==> config.mk <==
export PLATFORM = ihp-sg13g2
export DESIGN_NAME = inst_sequencer_flat
export DESIGN_NICKNAME = d
export VERILOG_FILES = /design/src/rtl/inst_sequencer_pkg.sv /design/src/rtl/inst_sequencer_if.sv /design/src/rtl/inst_sequencer_field_decode.sv /design/src/rtl/inst_sequencer.sv /design/src/flat_wrapper.sv
export SDC_FILE = /design/constraint.sdc
export NUM_CORES = 1
export LEC_CHECK = 0
export BUFFER_PORTS_ARGS = -buffer_cell sg13g2_buf_2
export CAP_MARGIN = 30
export CORE_MARGIN = 20
export CORE_UTILIZATION = 60
export CTS_CLUSTER_DIAMETER = 60
export DETAILED_ROUTE_END_ITERATION = 12
export PLACE_DENSITY_LB_ADDON = 0.12
export SLEW_MARGIN = 10
export SYNTH_ARGS = -nofsm -noshare
export SYNTH_HDL_FRONTEND = slang
export SYNTH_HIERARCHICAL = 1
export SYNTH_SLANG_ARGS = --single-unit
==> constraint.sdc <==
create_clock -name i_clk -period 4.1 [get_ports i_clk]
set_clock_uncertainty 0.1 [all_clocks]
set_input_delay 0.205 -clock i_clk [delete_from_list [all_inputs] [get_ports i_clk]]
set_output_delay 0.205 -clock i_clk [all_outputs]
set_load 0.01 [all_outputs]
==> src/rtl/inst_sequencer_pkg.sv <==
// Shared types, field positions and class rules for the instruction sequencer.
// Latency: n/a (types and pure functions only).
// Backpressure: n/a.
package inst_sequencer_pkg;

    // Encodings are visible on the debug state port and must stay fixed.
    typedef enum logic [3:0] {
        S_IDLE   = 4'd0,
        S_FETCH0 = 4'd1,
        S_FETCH1 = 4'd2,
        S_FETCH2 = 4'd3,
        S_ISSUE  = 4'd4,
        S_ERR    = 4'd15
    } seq_state_t;

    localparam int ALU_OP_W = 6;
    localparam int FIELD_W  = 4;

    // Word0 field positions
    localparam int CLS_LSB  = 12;
    localparam int DEST_LSB = 8;
    localparam int S1_LSB   = 4;
    localparam int S2_LSB   = 0;

    // Class boundaries and memory classes
    localparam logic [3:0] CLS_IMM_BASE = 4'h8;  // first two-word class
    localparam logic [3:0] CLS_EXT_BASE = 4'hC;  // first three-word class
    localparam logic [3:0] CLS_RD_IMM   = 4'hA;
    localparam logic [3:0] CLS_WR_IMM   = 4'hB;
    localparam logic [3:0] CLS_RD_EXT   = 4'hD;
    localparam logic [3:0] CLS_WR_EXT   = 4'hE;
    localparam logic [3:0] CLS_ILLEGAL  = 4'hF;

    // Upper two bits of alu_op for the classes that carry the op in the class field
    localparam logic [1:0] ALU_GRP_REG = 2'b00;
    localparam logic [1:0] ALU_GRP_IMM = 2'b01;

    // Instruction length in words; 0 marks the illegal class.
    function automatic logic [1:0] class_words(input logic [3:0] cls);
        if (cls == CLS_ILLEGAL) begin
            return 2'd0;
        end else if (cls >= CLS_EXT_BASE) begin
            return 2'd3;
        end else if (cls >= CLS_IMM_BASE) begin
            return 2'd2;
        end
        return 2'd1;
    endfunction

    function automatic logic class_mem_rd(input logic [3:0] cls);
        return (cls == CLS_RD_IMM) || (cls == CLS_RD_EXT);
    endfunction

    function automatic logic class_mem_wr(input logic [3:0] cls);
        return (cls == CLS_WR_IMM) || (cls == CLS_WR_EXT);
    endfunction

endpackage

==> src/rtl/inst_sequencer_if.sv <==
// Fetch, flush, micro-op and debug signals between the sequencer and its neighbours.
// Latency: n/a (wiring only).
// Backpressure: fetch and micro-op sides are independent valid/ready pairs.
interface inst_sequencer_if
    import inst_sequencer_pkg::*;
#(
    parameter int DATA_W = 16,
    parameter int REG_AW = 4
);
    logic                i_flush;
    logic [DATA_W-1:0]   i_fetch_data;
    logic                i_fetch_valid;
    logic                o_fetch_ready;
    logic                o_uop_valid;
    logic                i_uop_ready;
    logic [ALU_OP_W-1:0] o_alu_op;
    logic [REG_AW-1:0]   o_s1;
    logic [REG_AW-1:0]   o_s2;
    logic [REG_AW-1:0]   o_dest;
    logic                o_mem_rd;
    logic                o_mem_wr;
    logic [DATA_W-1:0]   o_imm;
    logic [3:0]          o_state;
    logic                o_err;

    // Environment side: fetch unit, execute stage and flush source.
    modport master (
        output i_flush, i_fetch_data, i_fetch_valid, i_uop_ready,
        input  o_fetch_ready, o_uop_valid, o_alu_op, o_s1, o_s2, o_dest,
               o_mem_rd, o_mem_wr, o_imm, o_state, o_err
    );

    // Sequencer side.
    modport slave (
        input  i_flush, i_fetch_data, i_fetch_valid, i_uop_ready,
        output o_fetch_ready, o_uop_valid, o_alu_op, o_s1, o_s2, o_dest,
               o_mem_rd, o_mem_wr, o_imm, o_state, o_err
    );

endinterface

==> src/rtl/inst_sequencer_field_decode.sv <==
// Splits instruction word0 into class/register fields and length, and flags illegal encodings.
// Latency: combinational.
// Backpressure: none.
module inst_sequencer_field_decode
    import inst_sequencer_pkg::*;
#(
    parameter int DATA_W    = 16,
    parameter int MAX_WORDS = 3,
    parameter int REG_AW    = 4
)(
    input  logic [DATA_W-1:0] word0,
    output logic [3:0]        cls,
    output logic [REG_AW-1:0] dest,
    output logic [REG_AW-1:0] s1,
    output logic [REG_AW-1:0] s2,
    output logic [1:0]        nwords,
    output logic              illegal
);

    logic rsvd_nz;

    // Bits above the 16-bit encoding only exist for wider words and must be zero.
    generate
        if (DATA_W > 16) begin : g_rsvd
            assign rsvd_nz = |word0[DATA_W-1:16];
        end else begin : g_no_rsvd
            assign rsvd_nz = 1'b0;
        end
    endgenerate

    // Field extraction, length lookup and legality for the configured maximum length.
    always_comb begin
        cls     = word0[CLS_LSB +: FIELD_W];
        dest    = REG_AW'(word0[DEST_LSB +: FIELD_W]);
        s1      = REG_AW'(word0[S1_LSB +: FIELD_W]);
        s2      = REG_AW'(word0[S2_LSB +: FIELD_W]);
        nwords  = class_words(cls);
        illegal = (nwords == 2'd0) || (int'(nwords) > MAX_WORDS) || rsvd_nz;
    end

endmodule

==> src/rtl/inst_sequencer.sv <==
// Fetches 1..MAX_WORDS instruction words and issues one registered micro-op per instruction.
// Latency: last word accepted at cycle N gives uop_valid at N+1; 1-word instrs stream one per cycle.
// Backpressure: micro-op held stable until ready; fetch only accepted when the issue slot frees.
module inst_sequencer
    import inst_sequencer_pkg::*;
#(
    parameter int DATA_W    = 16,
    parameter int MAX_WORDS = 3,
    parameter int REG_AW    = 4
)(
    input  logic             i_clk,
    input  logic             i_rst_n,
    inst_sequencer_if.slave  bus
);

    seq_state_t state_q;
    seq_state_t state_d;
    logic       err_q;

    // Partially fetched instruction
    logic [3:0]          cls_q;
    logic [REG_AW-1:0]   dest_q;
    logic [REG_AW-1:0]   s1_q;
    logic [REG_AW-1:0]   s2_q;
    logic [1:0]          nwords_q;
    logic [ALU_OP_W-1:0] ext_op_q;

    // Registered micro-op
    logic [ALU_OP_W-1:0] alu_op_q;
    logic [REG_AW-1:0]   uop_dest_q;
    logic [REG_AW-1:0]   uop_s1_q;
    logic [REG_AW-1:0]   uop_s2_q;
    logic                mem_rd_q;
    logic                mem_wr_q;
    logic [DATA_W-1:0]   imm_q;

    // Decoder outputs for the word currently on the fetch port
    logic [3:0]          dec_cls;
    logic [REG_AW-1:0]   dec_dest;
    logic [REG_AW-1:0]   dec_s1;
    logic [REG_AW-1:0]   dec_s2;
    logic [1:0]          dec_nwords;
    logic                dec_illegal;

    // Control
    logic                fetch_ready;
    logic                uop_valid;
    logic                take0;
    logic                take1;
    logic                take2;
    logic                err_set;

    // Next micro-op
    logic                out_load;
    logic [ALU_OP_W-1:0] alu_op_d;
    logic [REG_AW-1:0]   uop_dest_d;
    logic [REG_AW-1:0]   uop_s1_d;
    logic [REG_AW-1:0]   uop_s2_d;
    logic                mem_rd_d;
    logic                mem_wr_d;
    logic [DATA_W-1:0]   imm_d;

    inst_sequencer_field_decode #(
        .DATA_W    (DATA_W),
        .MAX_WORDS (MAX_WORDS),
        .REG_AW    (REG_AW)
    ) u_decode (
        .word0   (bus.i_fetch_data),
        .cls     (dec_cls),
        .dest    (dec_dest),
        .s1      (dec_s1),
        .s2      (dec_s2),
        .nwords  (dec_nwords),
        .illegal (dec_illegal)
    );

    // Next state, handshake outputs and word-accept strobes; flush overrides everything.
    always_comb begin
        state_d     = state_q;
        fetch_ready = 1'b0;
        uop_valid   = 1'b0;
        take0       = 1'b0;
        take1       = 1'b0;
        take2       = 1'b0;
        err_set     = 1'b0;

        if (bus.i_flush) begin
            state_d = S_FETCH0;
        end else begin
            case (state_q)
                S_IDLE: begin
                    state_d = S_FETCH0;
                end
                S_FETCH0: begin
                    fetch_ready = 1'b1;
                    take0       = bus.i_fetch_valid;
                end
                S_FETCH1: begin
                    fetch_ready = 1'b1;
                    take1       = bus.i_fetch_valid;
                    if (bus.i_fetch_valid) begin
                        state_d = (nwords_q == 2'd2) ? S_ISSUE : S_FETCH2;
                    end
                end
                S_FETCH2: begin
                    fetch_ready = 1'b1;
                    take2       = bus.i_fetch_valid;
                    if (bus.i_fetch_valid) begin
                        state_d = S_ISSUE;
                    end
                end
                S_ISSUE: begin
                    // A new word0 may only enter once the pending micro-op leaves.
                    uop_valid   = 1'b1;
                    fetch_ready = bus.i_uop_ready;
                    if (bus.i_uop_ready) begin
                        take0 = bus.i_fetch_valid;
                        if (!bus.i_fetch_valid) begin
                            state_d = S_FETCH0;
                        end
                    end
                end
                S_ERR: begin
                    state_d = S_ERR;
                end
                default: begin
                    state_d = S_IDLE;
                end
            endcase

            if (take0) begin
                if (dec_illegal) begin
                    state_d = S_ERR;
                    err_set = 1'b1;
                end else if (dec_nwords == 2'd1) begin
                    state_d = S_ISSUE;
                end else begin
                    state_d = S_FETCH1;
                end
            end
        end
    end

    // Assemble the micro-op on the cycle its last word is accepted.
    always_comb begin
        out_load   = 1'b0;
        alu_op_d   = '0;
        uop_dest_d = dest_q;
        uop_s1_d   = s1_q;
        uop_s2_d   = s2_q;
        mem_rd_d   = class_mem_rd(cls_q);
        mem_wr_d   = class_mem_wr(cls_q);
        imm_d      = '0;

        if (take0 && !dec_illegal && (dec_nwords == 2'd1)) begin
            out_load   = 1'b1;
            alu_op_d   = {ALU_GRP_REG, dec_cls};
            uop_dest_d = dec_dest;
            uop_s1_d   = dec_s1;
            uop_s2_d   = dec_s2;
            mem_rd_d   = class_mem_rd(dec_cls);
            mem_wr_d   = class_mem_wr(dec_cls);
            imm_d      = '0;
        end else if (take1 && (nwords_q == 2'd2)) begin
            out_load = 1'b1;
            alu_op_d = {ALU_GRP_IMM, cls_q};
            imm_d    = bus.i_fetch_data;
        end else if (take2) begin
            out_load = 1'b1;
            alu_op_d = ext_op_q;
            imm_d    = bus.i_fetch_data;
        end
    end

    // State register.
    always_ff @(posedge i_clk) begin
        if (!i_rst_n) begin
            state_q <= S_IDLE;
        end else begin
            state_q <= state_d;
        end
    end

    // Sticky illegal-instruction flag, cleared only by flush or reset.
    always_ff @(posedge i_clk) begin
        if (!i_rst_n) begin
            err_q <= 1'b0;
        end else if (bus.i_flush) begin
            err_q <= 1'b0;
        end else if (err_set) begin
            err_q <= 1'b1;
        end
    end

    // Holds word0 fields and the word1 op until the instruction completes; flush discards them.
    always_ff @(posedge i_clk) begin
        if (!i_rst_n || bus.i_flush) begin
            cls_q    <= '0;
            dest_q   <= '0;
            s1_q     <= '0;
            s2_q     <= '0;
            nwords_q <= '0;
            ext_op_q <= '0;
        end else begin
            if (take0) begin
                cls_q    <= dec_cls;
                dest_q   <= dec_dest;
                s1_q     <= dec_s1;
                s2_q     <= dec_s2;
                nwords_q <= dec_nwords;
            end
            if (take1) begin
                ext_op_q <= bus.i_fetch_data[ALU_OP_W-1:0];
            end
        end
    end

    // Registered micro-op; only reloads when the issue slot is free, so it stays stable under stall.
    always_ff @(posedge i_clk) begin
        if (!i_rst_n) begin
            alu_op_q   <= '0;
            uop_dest_q <= '0;
            uop_s1_q   <= '0;
            uop_s2_q   <= '0;
            mem_rd_q   <= 1'b0;
            mem_wr_q   <= 1'b0;
            imm_q      <= '0;
        end else if (out_load) begin
            alu_op_q   <= alu_op_d;
            uop_dest_q <= uop_dest_d;
            uop_s1_q   <= uop_s1_d;
            uop_s2_q   <= uop_s2_d;
            mem_rd_q   <= mem_rd_d;
            mem_wr_q   <= mem_wr_d;
            imm_q      <= imm_d;
        end
    end

    assign bus.o_fetch_ready = fetch_ready;
    assign bus.o_uop_valid   = uop_valid;
    assign bus.o_alu_op      = alu_op_q;
    assign bus.o_dest        = uop_dest_q;
    assign bus.o_s1          = uop_s1_q;
    assign bus.o_s2          = uop_s2_q;
    assign bus.o_mem_rd      = mem_rd_q;
    assign bus.o_mem_wr      = mem_wr_q;
    assign bus.o_imm         = imm_q;
    assign bus.o_state       = state_q;
    assign bus.o_err         = err_q;

endmodule

==> src/flat_wrapper.sv <==
// flat-port wrapper written by rule: the top's interface ports become plain ports
module inst_sequencer_flat import inst_sequencer_pkg::*;
#(
    parameter int DATA_W    = 16,
    parameter int MAX_WORDS = 3,
    parameter int REG_AW    = 4
)
  (i_clk, i_rst_n, bus_i_flush, bus_i_fetch_data, bus_i_fetch_valid, bus_i_uop_ready, bus_o_fetch_ready, bus_o_uop_valid, bus_o_alu_op, bus_o_s1, bus_o_s2, bus_o_dest, bus_o_mem_rd, bus_o_mem_wr, bus_o_imm, bus_o_state, bus_o_err);
  inst_sequencer_if #(.DATA_W(DATA_W), .REG_AW(REG_AW)) bus_i ();
  input  logic i_clk;
  input  logic i_rst_n;
  input wire logic [$bits(bus_i.i_flush)-1:0] bus_i_flush;
  input wire logic [$bits(bus_i.i_fetch_data)-1:0] bus_i_fetch_data;
  input wire logic [$bits(bus_i.i_fetch_valid)-1:0] bus_i_fetch_valid;
  input wire logic [$bits(bus_i.i_uop_ready)-1:0] bus_i_uop_ready;
  output wire logic [$bits(bus_i.o_fetch_ready)-1:0] bus_o_fetch_ready;
  output wire logic [$bits(bus_i.o_uop_valid)-1:0] bus_o_uop_valid;
  output wire logic [$bits(bus_i.o_alu_op)-1:0] bus_o_alu_op;
  output wire logic [$bits(bus_i.o_s1)-1:0] bus_o_s1;
  output wire logic [$bits(bus_i.o_s2)-1:0] bus_o_s2;
  output wire logic [$bits(bus_i.o_dest)-1:0] bus_o_dest;
  output wire logic [$bits(bus_i.o_mem_rd)-1:0] bus_o_mem_rd;
  output wire logic [$bits(bus_i.o_mem_wr)-1:0] bus_o_mem_wr;
  output wire logic [$bits(bus_i.o_imm)-1:0] bus_o_imm;
  output wire logic [$bits(bus_i.o_state)-1:0] bus_o_state;
  output wire logic [$bits(bus_i.o_err)-1:0] bus_o_err;
  assign bus_i.i_flush = bus_i_flush;
  assign bus_i.i_fetch_data = bus_i_fetch_data;
  assign bus_i.i_fetch_valid = bus_i_fetch_valid;
  assign bus_i.i_uop_ready = bus_i_uop_ready;
  assign bus_o_fetch_ready = bus_i.o_fetch_ready;
  assign bus_o_uop_valid = bus_i.o_uop_valid;
  assign bus_o_alu_op = bus_i.o_alu_op;
  assign bus_o_s1 = bus_i.o_s1;
  assign bus_o_s2 = bus_i.o_s2;
  assign bus_o_dest = bus_i.o_dest;
  assign bus_o_mem_rd = bus_i.o_mem_rd;
  assign bus_o_mem_wr = bus_i.o_mem_wr;
  assign bus_o_imm = bus_i.o_imm;
  assign bus_o_state = bus_i.o_state;
  assign bus_o_err = bus_i.o_err;
  inst_sequencer #(.DATA_W(DATA_W), .MAX_WORDS(MAX_WORDS), .REG_AW(REG_AW)) u_core (.i_clk(i_clk), .i_rst_n(i_rst_n), .bus(bus_i));
endmodule
== Yosys cells after proc, flatten, opt, wreduce, memory -nomap -nowiden ==
Index checks and enable logic that the tools add are counted.

* Input port bits: 21
* Register bits: 65

* Magnitude comparators: 2
* Bitwise gates (word level): 1
* Reduce and logical (&&, ||, !) cells: 16
* Equal/unequal tests: 26
* Multiplexer cells: 46

{| class="wikitable"
|+ Operators with widths
! kind !! number
|-
| $mux W16 || 3
|-
| $eq A4 B4 Y1 const B || 10
|-
| $mux W4 || 9
|-
| $pmux W4 S6 || 1
|-
| $mux W1 || 22
|-
| $mux W6 || 3
|-
| $ne A4 B3 Y1 const B || 4
|-
| $ne A3 B2 Y1 const B || 5
|-
| $reduce_and A5 Y1 || 2
|-
| $eq A4 B2 Y1 const B || 2
|-
| $ge A4 B4 Y1 const B || 2
|-
| $mux W2 || 4
|-
| $mux W3 || 2
|-
| $logic_or A1 B1 Y1 || 5
|-
| $eq A4 B1 Y1 const B || 1
|-
| $eq A4 B3 Y1 const B || 1
|-
| $logic_not A4 Y1 || 1
|-
| $pmux W1 S2 || 2
|-
| $logic_and A1 B1 Y1 || 3
|-
| $reduce_or A3 Y1 || 1
|-
| $eq A2 B1 Y1 const B || 1
|-
| $eq A2 B2 Y1 const B || 1
|-
| $logic_not A1 Y1 || 2
|-
| $logic_not A2 Y1 || 1
|-
| 3 further kinds || 3
|}

== Logic depth before layout (Yosys ltp) ==
Gate-level depths: netlist (run 1).

* Depth after elaboration: 10
* Depth in mapped cells: 9
* Depth with buffers taken out: 7

== By module ==
The synthesis (run 1) kept the hierarchy.

{| class="wikitable"
|+ By module, submodules not included
! module !! times used !! cells each !! sequential area each (um^2) !! area each (um^2)
|-
| inst_sequencer || 1 || 355 || 3184.3 || 5826.8
|-
| inst_sequencer_field_decode || 1 || 22 || 0.0 || 168.7
|}

== Least setup slack after synthesis (run 1) ==
OpenSTA, ideal clock, no wires.

* Path type: reg-to-reg
* From: reg u_core.state_q[3] (netlist: u_core/bus.o_state[3])
* To: reg u_core.mem_rd_q (netlist: u_core/bus.o_mem_rd)
* Library setup time: 125 ps
* Arrival: 1221 ps
* Setup slack: 2654 ps
* Cell stages (with the launch flop): 10
* Cell sequence: dfrbpq_1 > buf_4 > or2_1 > buf_2 > nor4_2 > and2_1 > buf_2 > buf_8 > mux2_1 > a21oi_1

* Cells in the longest elaborated chain, start to end: 7
* Elaborated cells on any way between the ends: 18
* Classes of those cells: eq/ne (4); mux (11); reduce/logical (3)

{| class="wikitable"
|+ RTL lines
! item !! RTL line !! RTL
|-
| start, declared || inst_sequencer.sv:16 || <nowiki>seq_state_t state_q;</nowiki>
|-
| start signal, assigned || inst_sequencer.sv:180 || <nowiki>state_q <= state_d;</nowiki>
|-
| $eq A4 B3 Y1 / $eq A4 B1 Y1 (equally long branches) || inst_sequencer.sv:90 || <nowiki>case (state_q)</nowiki>
|-
| $pmux W1 S2 || inst_sequencer.sv:90 ||
|-
| $mux W1 (2 in series) || inst_sequencer.sv:87 || <nowiki>if (bus.i_flush) begin</nowiki>
|-
| $logic_and A1 B1 Y1 (2 in series) || inst_sequencer.sv:155 || <nowiki>if (take0 && !dec_illegal && (dec_nwords == 2'd1)) begin</nowiki>
|-
| $mux W1 || inst_sequencer.sv:155 ||
|-
| end signal, assigned || inst_sequencer.sv:233 || <nowiki>mem_rd_q <= mem_rd_d;</nowiki>
|-
| end, declared || inst_sequencer.sv:33 || <nowiki>logic mem_rd_q;</nowiki>
|}

Parallel ways exist; a longest one is shown, timed or not. The select of a mux whose other input is x is not followed.
A chain may end at the register's enable or synchronous reset.

== Final worst setup path (run 1) ==
* From: in bus_i_fetch_data[12]
* To: reg u_core.imm_q[0] (netlist: u_core/bus.o_imm[0])

* Cells in the longest elaborated chain, start to end: 10
* Elaborated cells on any way between the ends: 16
* Classes of those cells: order compare (2); eq/ne (2); mux (8); reduce/logical (4)

{| class="wikitable"
|+ RTL lines
! item !! RTL line !! RTL
|-
| start, declared || flat_wrapper.sv:13 || <nowiki>input wire logic [$bits(bus_i.i_fetch_data)-1:0] bus_i_fetch_data;</nowiki>
|-
| $ge A4 B4 Y1 || inst_sequencer_pkg.sv:44 || <nowiki>end else if (cls >= CLS_IMM_BASE) begin</nowiki>
|-
| $mux W1 || inst_sequencer_pkg.sv:44 ||
|-
| $mux W1 || inst_sequencer_pkg.sv:42 || <nowiki>end else if (cls >= CLS_EXT_BASE) begin</nowiki>
|-
| $mux W1 || inst_sequencer_pkg.sv:40 || <nowiki>if (cls == CLS_ILLEGAL) begin</nowiki>
|-
| $mux W2 * || inst_sequencer_pkg.sv:47 || <nowiki>return 2'd1;</nowiki>
|-
| net u_core.dec_nwords[0] || inst_sequencer.sv:42 || <nowiki>logic [1:0] dec_nwords;</nowiki>
|-
| $logic_not A2 Y1 || inst_sequencer_field_decode.sv:38 || <nowiki>illegal = (nwords == 2'd0) || (int'(nwords) > MAX_WORDS) || rsvd_nz;</nowiki>
|-
| $logic_not A1 Y1 || inst_sequencer.sv:155 ||
|-
| $logic_and A1 B1 Y1 || inst_sequencer.sv:155 ||
|-
| $logic_and A1 B1 Y1 * || inst_sequencer.sv:155 ||
|-
| $mux W16 / $mux W1 (equally long branches) || inst_sequencer.sv:155 ||
|-
| end signal, assigned || inst_sequencer.sv:235 || <nowiki>imm_q <= imm_d;</nowiki>
|-
| end, declared || inst_sequencer.sv:35 || <nowiki>logic [DATA_W-1:0] imm_q;</nowiki>
|}

The timed path passes the listed nets; every way through them passes the cells marked *.

==> summary.txt, run 1 <==
Power and ir drop
  – Register share of total power: 59.8%
  – Switch share: between 15 and 20%
  – Pwr Total: 1460 uW
  – Sw power: 250 uW
  – Gate power share: about 6.6%
  – Clock share of power: between 30% and 40%
  – Power per cell area: roughly 190 nW/um2
  – Pleak: around 0.16 uW
  – Peak supply drop: 2.23 mV
  – Int Power: 1210 uW

Yosys
  – Synth Warn #: 5
  – #FFs+latches synth: 65
  – Mapped Avg Cell Area: 15.9 um2
  – Syn Inst Count: 377
  – Synthesized area: 6000 um2
  – Register area share after synthesis: 53.1%
  – Ys flop type: dfrbpq_1
  – Cell variety after synth: 28

Timing
  – Final Cycle Share: 45.5%
  – Setup TNS: 0 ns
  – Fin crit period: 1.87 ns
  – Worst-margin pin slew: 0.446 ns
  – FMAX: 536 MHz
  – WHS: 0.0237 ns
  – Slew HR: 82.2%
  – Slew Viols, Final: 0
  – RSZ-0062 raised after global routing: false
  – Setup-failing EPs final: 0
  – Max-fanout violation count: 1
  – Hold Vio Cnt, Final: 0

Global route
  – Vias in the first global route: 3089
  – Largest net degree at the start of global routing: 17
  – Initial antenna violation count: 0
  – First-pass GRT wire length: 19.3 mm
  – GRT Util Overall: 8.74%
  – Gr ovfl total: 0

Finish
  – Final nets: ~550
  – Cell area after layout: 7640 um2
  – ANT cells: 0
  – Share of layout cells above drive strength 1: between 10% and 20%
  – FF/Latch Area: 3180 um2
  – Area Growth Syn to Fin: 27.4%
  – Multi-input logic area: 2390 um2
  – Filler Cell Count: 379

Detailed routing
  – Routed wl Metal4: 524 um
  – Metal3 WL: 5.32 mm
  – DR WL/cell: about 23 um
  – Vias per inst: 5.64
  – DR pass1 iterations: 4
  – Initial drt markers: 289
  – Residual DRC: 0
  – Total number of vias: just over 3000
  – Metal2 WL: 6.46 mm
  – Total Wirelength: 12.3 mm
  – Antenna viol nets, final: 0

Critical path
  – WP data required: 4.21 ns
  – CP max stage cell: dlygate4sd3_1
  – Reg2reg path depth: 7
  – Setup crit start kind: primary input
  – Cell Chain, Critical Path: dlygate4sd3_1, buf_2, and2_2, o21ai_1, nand2b_1, nor4_1, a22oi_1, buf_1, buf_1, a22oi_1, nor2_1
  – CP arrival: 1.98 ns
  – Slowest Stage Delay on Critical Path: 0.37 ns
  – Critical setup path kind: in -> reg
  – Setup crit end kind: flip-flop
  – CP max FO: 8

Floorplanning
  – Core area: 9390 um2
  – Die span in y: 140 um
  – Die area: between 15000 and 20000 um2
  – Rows: 25
  – Chip Width: 140 um
  – Starting density of the core: 63.9%
  – I/O pins: 64
  – Tap Count: 0

Job
  – Maxcap violations: 0

Outcome
  – Status: finished, violations left
  – Failing checks: fanout limit

Clocking
  – Clk sinks: 65
  – Total CTS buffers: 17
  – Clock Path Buffers: 2
  – TritonCTS clock tree: done
  – Register clock-pin slew on the reported worst setup and hold paths: roughly 0.030 ns
  – Skew-Pair Late Insertion Delay: 0.34 ns
  – Root Buffer: buf_4
  – H-tree lvl count: 4

Worst hold path
  – WHS Path Cells: 3
  – Hold Crit Class: in -> reg

Placed design
  – Gpl congestion: ~0.54
  – Post-detail-place hpwl: ~9.3 mm
  – Placed cell areas: 6900 um2
  – I/O Buffers: 63
==> power by group through the flow <==
stage	combinational [uW]	sequential [uW]	clock [uW]
global route	106	876	525
CTS	94.0	875	500
floorplan	56.4	884	0
finish	96.2	876	492
detailed placement	84.1	884	0
global placement	82.7	884	0
==> kinds of logic after synthesis <==
kind of cell	synth area share (%)
compound gates	18.0
xor+xnor	0.484
buf+inv	6.90
flops	53.1
mux	1.21
other cells	0.121
simple gates	20.1
==> registers in the layout (all words and copies together) (netlist names), 2 cells and up <==
register             cells
u_core/s1_q              4
u_core/bus.o_s2          4
u_core/nwords_q          2
u_core/bus.o_dest        4
u_core/bus.o_state       4
u_core/bus.o_imm        16
u_core/s2_q              4
u_core/bus.o_alu_op      6
u_core/dest_q            4
u_core/cls_q             4
u_core/bus.o_s1          4
u_core/ext_op_q          6
==> per-stage QoR <==
| stage | utilization [%] | setup slack [ns] | cells |
|---|---|---|---|
| floorplan | - | 2.65 | 441 |
| global placement | 73.5 | 2.42 | 495 |
| detailed placement | 73.5 | 2.35 | 495 |
| CTS | 81.4 | 2.31 | 543 |
| global route | 81.4 | 2.10 | 543 |
| finish | 81.4 | 2.23 | 543 |
==> critical path: cells and delay by family <==
kind | cells | cell delay (ns)
buffers and inverters | 4 | 0.85
and+or+nand+nor | 4 | 0.48
AOI/OAI and AO/OA | 3 | 0.43
==> final timing paths <==
path / from / end / slack (ns)
hold reg to reg: u_core/bus.o_err / u_core/bus.o_err / 0.18
hold / removal: bus_i_fetch_data[15] / u_core/cls_q[3] / 0.02
setup reg to reg: u_core/nwords_q[1] / u_core/bus.o_s1[2] / 2.40
setup / recovery: bus_i_fetch_data[12] / u_core/bus.o_imm[0] / 2.23
==> per-layer routing <==
metal   GRT usage, %  part of all wire (%)
Metal5             0                 0.016
Metal4             0                   4.3
Metal3          13.7                    43
Metal2          22.3                    52
==> Yosys cell counts, types with 2 or more instances <==
cell      instances  area [um2]
buf_2             2        18.1
nor2b_1          11        99.8
o21ai_1          28         254
and2_1            3        27.2
a21oi_1          47         426
nor4_1            2        21.8
inv_1            11        59.9
nand3b_1          7        88.9
buf_4             6        87.1
mux2_1            4        72.6
xor2_1            2        29.0
nor2_1           27         196
or2_1             5        45.4
and3_1            3        38.1
nand2_1          61         443
buf_1            31         225
nand2b_1         14         127
dfrbpq_1         65        3180
nor3_1            4        36.3
a22oi_1          29         315
a221oi_1          6        87.1
nand3_1           3        27.2
==> cells in the final DEF, fill, tap and decap left out <==
cell           count
dfrbpq_1          65
buf_2             63
nand2b_1          14
mux2_1             4
inv_1             26
a21oi_1           47
a221oi_1           6
and2_1             3
buf_8             16
buf_4              1
or2_1              5
nand2_1           61
or3_1              1
xor2_1             2
buf_1             31
o21ai_1           28
nor4_1             2
tiehi             65
dlygate4sd3_1     16
nor2_2             1
nor2_1            27
nand3b_1           7
and3_1             3
a22oi_1           29
and2_2             1
nor4_2             1
nor3_1             4
nor2b_1           11
nand3_1            3
==> cell type report <==
class | instances | area share (%)
flip-flops and latches | 65 | 41.7
multi-input cells | 260 | 31.3
repair buffers | 110 | 13.8
tie cells | 65 | 6.18
clock buffers | 17 | 5.13
clock inverters | 15 | 1.07
inverters | 11 | 0.784
==> what timing repair did <==
| action | 4_1_cts | 5_1_grt |
|---|---|---|
| endpoints found under the hold margin | 38 | 0 |
| hold buffers | 16 | 0 |
| resized for setup | 0 | 0 |
| setup buffers | 0 | 0 |
Note: power is estimated with default switching activity, not from simulation.
==> run 2: changes to the inputs <==
--- a/config.mk
+++ b/config.mk
@@ -8,7 +8,7 @@
 export BUFFER_PORTS_ARGS = -buffer_cell sg13g2_buf_2
 export CAP_MARGIN = 30
 export CORE_MARGIN = 20
-export CORE_UTILIZATION = 60
+export CORE_UTILIZATION = 56
 export CTS_CLUSTER_DIAMETER = 60
 export DETAILED_ROUTE_END_ITERATION = 12
 export PLACE_DENSITY_LB_ADDON = 0.12
==> constraint.sdc (replaced) <==
create_clock -name i_clk -period 1.8 [get_ports i_clk]
set_clock_uncertainty 0.1 [all_clocks]
set_input_delay 0.09 -clock i_clk [delete_from_list [all_inputs] [get_ports i_clk]]
set_output_delay 0.09 -clock i_clk [all_outputs]
set_load 0.01 [all_outputs]
==> summary.txt, run 2 (synthesized netlist as in run 1, its figures left out) <==
Timing
  – Fin crit period: between 1.5 and 2 ns
  – Hold Vio Cnt, Final: 0 (unchanged)
  – Max-fanout violation count: 1 (unchanged)
  – RSZ-0062 raised after global routing: false
  – Setup-failing EPs final: 0 (unchanged)
  – Slew Viols, Final: 0 (unchanged)
  – Slew HR: 86.9% (+4.7 points)
  – Setup TNS: 0 ns (unchanged)
  – Worst-margin pin slew: 0.329 ns (-0.117 ns)
  – Final Cycle Share: 92.2%
  – FMAX: about 600 MHz

Global route
  – Largest net degree at the start of global routing: 17 (unchanged)
  – Gr ovfl total: 0 (unchanged)
  – Initial antenna violation count: 0 (unchanged)
  – GRT Util Overall: 8.81% (+0.069 points)
  – First-pass GRT wire length: 19.7 mm (+2.1%)
  – Vias in the first global route: 3108 (+0.62%)

Worst hold path
  – WHS Endpoint: u_core/bus.o_state[3]
  – Hold Crit Class: in -> reg
  – WHS Path Cells: 6 (+3)
  – Min-delay src: bus_i_uop_ready

Critical path
  – R2r startpoint: u_core/bus.o_state[2]
  – RR Endpoint: u_core/bus.o_dest[2]
  – Setup crit start kind: primary input
  – Critical setup path kind: in -> reg
  – Reg2reg setup slack: 0.21 ns (-2.19 ns)
  – Setup crit end kind: flip-flop
  – CP max FO: 8 (unchanged)
  – WP data required: 1.91 ns (-2.30 ns)
  – CP arrival: 1.77 ns (-0.21 ns)
  – Reg2reg path depth: 6 (-1)

Outcome
  – Failing checks: fanout limit
  – Status: finished, violations left

Placed design
  – Post-detail-place hpwl: 9.87 mm (+6.2%)
  – I/O Buffers: 63 (unchanged)
  – Gpl congestion: 0.527 (-2.6%)
  – Placed cell areas: 6960 um2 (+0.87%)

Detailed routing
  – Vias per inst: 5.78 (+2.5%)
  – Residual DRC: 0 (unchanged)
  – Metal2 WL: 6.74 mm (+4.4%)
  – DR WL/cell: 23.6 um (+4.1%)
  – Metal3 WL: 5.46 mm (+2.6%)
  – Routed wl Metal4: 817 um (+56%)
  – Initial drt markers: 250 (-13%)
  – Antenna viol nets, final: 0 (unchanged)
  – Total Wirelength: 13.0 mm (+5.9%)
  – DR pass1 iterations: 5 (+1)
  – Total number of vias: 3193 (+4.2%)

Power and ir drop
  – Peak supply drop: 5.14 mV (+130%)
  – Power per cell area: 432 nW/um2 (+130%)
  – Pleak: 0.197 uW (+26%)

Clocking
  – Register clock-pin slew on the reported worst setup and hold paths: 0.03 ns (about the same)
  – Skew-Pair Late Insertion Delay: 0.34 ns (about the same)
  – Root Buffer: buf_4
  – Clk sinks: 65 (unchanged)
  – Post-CTS setup buffers: 0 (unchanged)
  – H-tree lvl count: 4 (unchanged)
  – Clock Path Buffers: 2 (unchanged)
  – Total CTS buffers: 17 (unchanged)
  – TritonCTS clock tree: done
  – Post-CTS Hold Fix Bufs: 19 (+3)
  – CTS-repair resized insts: 0 (unchanged)

Finish
  – Cell area after layout: 7750 um2 (+1.4%)
  – Max FFs per register: 16 (unchanged)
  – ANT cells: 0 (unchanged)
  – Share of layout cells above drive strength 1: 15.6% (+0.29 points)
  – Most frequent cells in the layout: dfrbpq_1, tiehi, buf_2, nand2_1, a21oi_1
  – Filler Cell Count: 433 (+14%)
  – Multi-input logic area: 2390 um2 (unchanged)
  – Final nets: 560 (+1.6%)
  – FF/Latch Area: 3180 um2 (unchanged)
  – Area Growth Syn to Fin: 29.2%

Floorplanning
  – I/O pins: 64 (unchanged)
  – Tap Count: 0 (unchanged)
  – Rows: 26 (+4.0%)
  – Chip Width: 143 um (+2.5%)
  – Core area: 10100 um2 (+8.0%)
  – Die area: 20600 um2 (+5.1%)
  – Die span in y: 143 um (+2.5%)
  – Starting density of the core: 59.1% (-4.7 points)

Job
  – Maxcap violations: 0 (unchanged)
-- run 2: metal layers --
layer / GRT usage (%) / up-vias / part of all wire, %
Metal4: 0.345 / 2 / 6.3
Metal1: - / 1607 / -
Metal2: 23.0 / 1438 / 52
Metal5: 0 / - / 0.069
Metal3: 13.1 / 146 / 42
-- run 2: worst max-delay path by stage --
stage / startpoint / endpoint / slack, ns
after floorplan: u_core/bus.o_state[3] / u_core/bus.o_mem_rd / 0.35
after global placement: bus_i_fetch_data[12] / u_core/bus.o_s2[3] / 0.29
after detailed placement: bus_i_fetch_data[12] / u_core/bus.o_dest[2] / 0.21
after CTS: bus_i_fetch_data[12] / u_core/bus.o_dest[2] / 0.19
after global routing: bus_i_fetch_data[12] / u_core/bus.o_s1[0] / 0.06
final: bus_i_fetch_data[13] / u_core/bus.o_dest[2] / 0.14
-- run 2: layout make-up --
cell class,count,share of cell area [%]
Tie cell,65,6.09
Timing Repair Buffer,119,15.1
Multi-Input combinational cell,260,30.9
Clock buffer,17,5.06
Sequential cell,65,41.1
Inverter,11,0.773
Clock inverter,15,1.05
-- run 2: through the flow --
stage	cells	setup slack (ns)	power (uW)	util, %	hold WS, ns
finish	552	0.141	3350	76.4	0.0961
global route	552	0.0556	3440	76.4	0.109
global placement	501	0.292	2210	68.7	0.180
CTS	552	0.189	3350	76.4	0.0829
detailed placement	501	0.206	2210	68.7	0.180
floorplan	441	0.354	2140	-	0.0958
-- run 2: worst max-delay path, cell delays in order --
cell and delay (ns):
dlygate4sd3_1 0.37, buf_2 0.11, and2_2 0.11, o21ai_1 0.12, nand2b_1 0.12, nor4_1 0.20
nand2_1 0.25, buf_1 0.21, o21ai_1 0.13, a21oi_1 0.06
-- run 2: where the power goes --
group	switching (uW)	internal [uW]
clock	430	695
combinational	136	94.0
sequential	10.8	1980
==> run 3: changes to the inputs <==
--- a/config.mk
+++ b/config.mk
@@ -8,10 +8,10 @@
 export BUFFER_PORTS_ARGS = -buffer_cell sg13g2_buf_2
 export CAP_MARGIN = 30
 export CORE_MARGIN = 20
-export CORE_UTILIZATION = 56
+export CORE_UTILIZATION = 60
 export CTS_CLUSTER_DIAMETER = 60
 export DETAILED_ROUTE_END_ITERATION = 12
-export PLACE_DENSITY_LB_ADDON = 0.12
+export PLACE_DENSITY = 0.84
 export SLEW_MARGIN = 10
 export SYNTH_ARGS = -nofsm -noshare
 export SYNTH_HDL_FRONTEND = slang
==> constraint.sdc (replaced) <==
create_clock -name i_clk -period 1.99 [get_ports i_clk]
set_clock_uncertainty 0.1 [all_clocks]
set_input_delay 0.0995 -clock i_clk [delete_from_list [all_inputs] [get_ports i_clk]]
set_output_delay 0.0995 -clock i_clk [all_outputs]
set_load 0.01 [all_outputs]
==> summary.txt, run 3 (synthesized netlist as in run 1, its figures left out) <==
Finish
  – Most common library cell in the layout ignoring fill and taps: buf_2
  – Final nets: 555 (-0.89%)
  – ANT cells: 0 (unchanged)
  – Share of layout cells above drive strength 1: 15.7% (+0.14 points)
  – Max FFs per register: 16 (unchanged)
  – Most frequent cells in the layout: buf_2, dfrbpq_1, tiehi, nand2_1, a21oi_1
  – Area Growth Syn to Fin: 28.4%
  – Filler Cell Count: 395 (-8.8%)

Critical path
  – Setup crit end kind: flip-flop
  – WP data required: 2.10 ns (+0.19 ns)
  – Critical setup path kind: in -> reg
  – Setup crit start kind: primary input
  – Stages on worst setup path: 11 (+1)
  – RR Endpoint: u_core/bus.o_dest[3]
  – Cell Chain, Critical Path: dlygate4sd3_1, buf_2, and2_2, o21ai_1, nand2b_1, nor4_1, a22oi_1, buf_1, buf_1, a22oi_1, nor2_1
  – Reg2reg setup slack: 0.35 ns (+0.14 ns)
  – Crit path to: u_core/bus.o_imm[8]
  – CP Launch Point: bus_i_fetch_data[13]
  – CP top delay family: buffers and inverters
  – CP bufs+invs: 4 (+1)
  – Slowest Stage Delay on Critical Path: 0.37 ns (about the same)
  – Reg2reg path depth: 8 (+2)
  – CP arrival: 1.90 ns (+0.13 ns)
  – CP max stage cell: dlygate4sd3_1
  – CP max FO: 8 (unchanged)
  – R2r startpoint: u_core/bus.o_state[2]

Timing
  – Hold Vio Cnt, Final: 0 (unchanged)
  – Slew HR: 83.2% (-3.7 points)
  – Fin crit period: around 1.8 ns
  – RSZ-0062 raised after global routing: false
  – Max-fanout violation count: 1 (unchanged)
  – Setup TNS: 0 ns (unchanged)
  – Worst-margin pin slew: 0.421 ns (+0.0920 ns)
  – Setup-failing EPs final: 0 (unchanged)
  – FMAX: 560 MHz
  – Final Cycle Share: 89.8%
  – Slew Viols, Final: 0 (unchanged)

Global route
  – Vias in the first global route: 3104 (-0.13%)
  – Gr ovfl total: 0 (unchanged)
  – Initial antenna violation count: 0 (unchanged)
  – First-pass GRT wire length: 20.0 mm (+1.6%)
  – GRT Util Overall: 9.00% (+0.18 points)
  – Largest net degree at the start of global routing: 17 (unchanged)

Power and ir drop
  – Sw power: 512 uW (-11%)
  – Gate power share: 6.8% (about the same)
  – Pleak: 0.151 uW (-23%)
  – Switch share: 17.0% (-0.23 points)
  – Clock share of power: 33.4% (-0.2 points)
  – Int Power: 2500 uW (-9.7%)
  – Peak supply drop: 4.72 mV (-8.1%)
  – Pwr Total: 3020 uW (-9.9%)
  – Power per cell area: 392 nW/um2 (-9.4%)
  – Register share of total power: 59.8% (+0.2 points)

Placed design
  – Post-detail-place hpwl: 9.45 mm (-4.2%)
  – Gpl congestion: 0.530 (+0.57%)
  – I/O Buffers: 63 (unchanged)

Clocking
  – Register clock-pin slew on the reported worst setup and hold paths: 0.03 ns (about the same)
  – Skew-Pair Late Insertion Delay: 0.33 ns (about the same)
  – Clock Path Buffers: 2 (unchanged)
  – Root Buffer: buf_4
  – Total CTS buffers: 17 (unchanged)
  – H-tree lvl count: 4 (unchanged)
  – TritonCTS clock tree: done
  – CTS-repair resized insts: 0 (unchanged)
  – Clk sinks: 65 (unchanged)

Outcome
  – Status: finished, violations left
  – Failing checks: fanout limit

Detailed routing
  – DR WL/cell: 23.3 um (-1.2%)
  – Total number of vias: 3180 (-0.41%)
  – Total Wirelength: 12.8 mm (-2.1%)
  – Antenna viol nets, final: 0 (unchanged)
  – Initial drt markers: 231 (-7.6%)
  – Residual DRC: 0 (unchanged)
  – Vias per inst: 5.81 (+0.50%)
  – DR pass1 iterations: 5 (unchanged)

Floorplanning
  – Core area: 9390 um2 (-7.4%)
  – Die area: 19600 um2 (-4.8%)
  – Die span in y: 140 um (-2.4%)
  – Tap Count: 0 (unchanged)
  – Rows: 25 (-3.8%)
  – Starting density of the core: 63.9% (+4.7 points)
  – Chip Width: 140 um (-2.4%)
  – I/O pins: 64 (unchanged)

Worst hold path
  – WHS Path Cells: 5 (-1)
  – Hold Crit Class: in -> reg

Job
  – Maxcap violations: 0 (unchanged)
run 3: cell types whose count changed in the layout (fill, tap and decap cells not counted), sizes merged:
cell and delta:
buf -5
run 3: worst min-delay path by stage:
stage | from | slack (ns) | end
after floorplan | bus_i_fetch_data[0] | 0.11 | u_core/ext_op_q[0]
after global routing | bus_i_uop_ready | 0.14 | u_core/bus.o_state[3]
final | bus_i_uop_ready | 0.12 | u_core/bus.o_state[3]
after global placement | u_core/bus.o_err | 0.17 | u_core/bus.o_err
after detailed placement | u_core/bus.o_err | 0.18 | u_core/bus.o_err
after CTS | bus_i_uop_ready | 0.10 | u_core/bus.o_state[3]
run 3: power by group through the flow:
stage / clock network [uW] / logic, uW / registers (uW)
finish: 1010 / 204 / 1800
global placement: 0 / 172 / 1820
global route: 1070 / 225 / 1800
detailed placement: 0 / 175 / 1820
floorplan: 0 / 116 / 1820
CTS: 1020 / 198 / 1800
run 3: final cells by class:
cell class / count / area (um2) / area share (%)
Sequential cell: 65 / 3180 / 41.4
Multi-Input combinational cell: 260 / 2390 / 31.1
Timing Repair Buffer: 114 / 1120 / 14.5
Tie cell: 65 / 472 / 6.13
Clock buffer: 17 / 392 / 5.09
Clock inverter: 15 / 81.6 / 1.06
Inverter: 11 / 59.9 / 0.778
run 3: tightest hold or removal path: stages:
cell     delay [ns]
buf_2          0.06
nor2b_1        0.04
nand2_1        0.04
a21oi_1        0.12
nor3_1         0.11
run 3: repair_timing:
item                       4_1_cts  5_1_grt
hold endpoints to repair        61        0
setup endpoints to repair        0        0
setup buffers                    0        0
hold buffers                    19        0
run 3: through the flow:
stage	utilization (%)	cell area, um2	hold slack (ns)	cells	setup slack, ns
after floorplan	-	6460	0.105	441	0.544
after global placement	73.7	6920	0.173	496	0.384
after detailed placement	73.7	6920	0.180	496	0.315
after CTS	82.0	7700	0.103	547	0.278
after global routing	82.0	7700	0.137	547	0.137
final	82.0	7700	0.121	547	0.203
run 3: layer usage:
| layer | GRT usage, % | share of wire [%] | vias to the layer above | wire length, um |
|---|---|---|---|---|
| Metal4 | 0.119 | 4.5 | 0 | 579 |
| Metal5 | 0 | 0 | - | 0 |
| Metal3 | 14.0 | 44 | 97 | 5560 |
| Metal1 | - | - | 1597 | - |
| Metal2 | 23.0 | 52 | 1486 | 6620 |
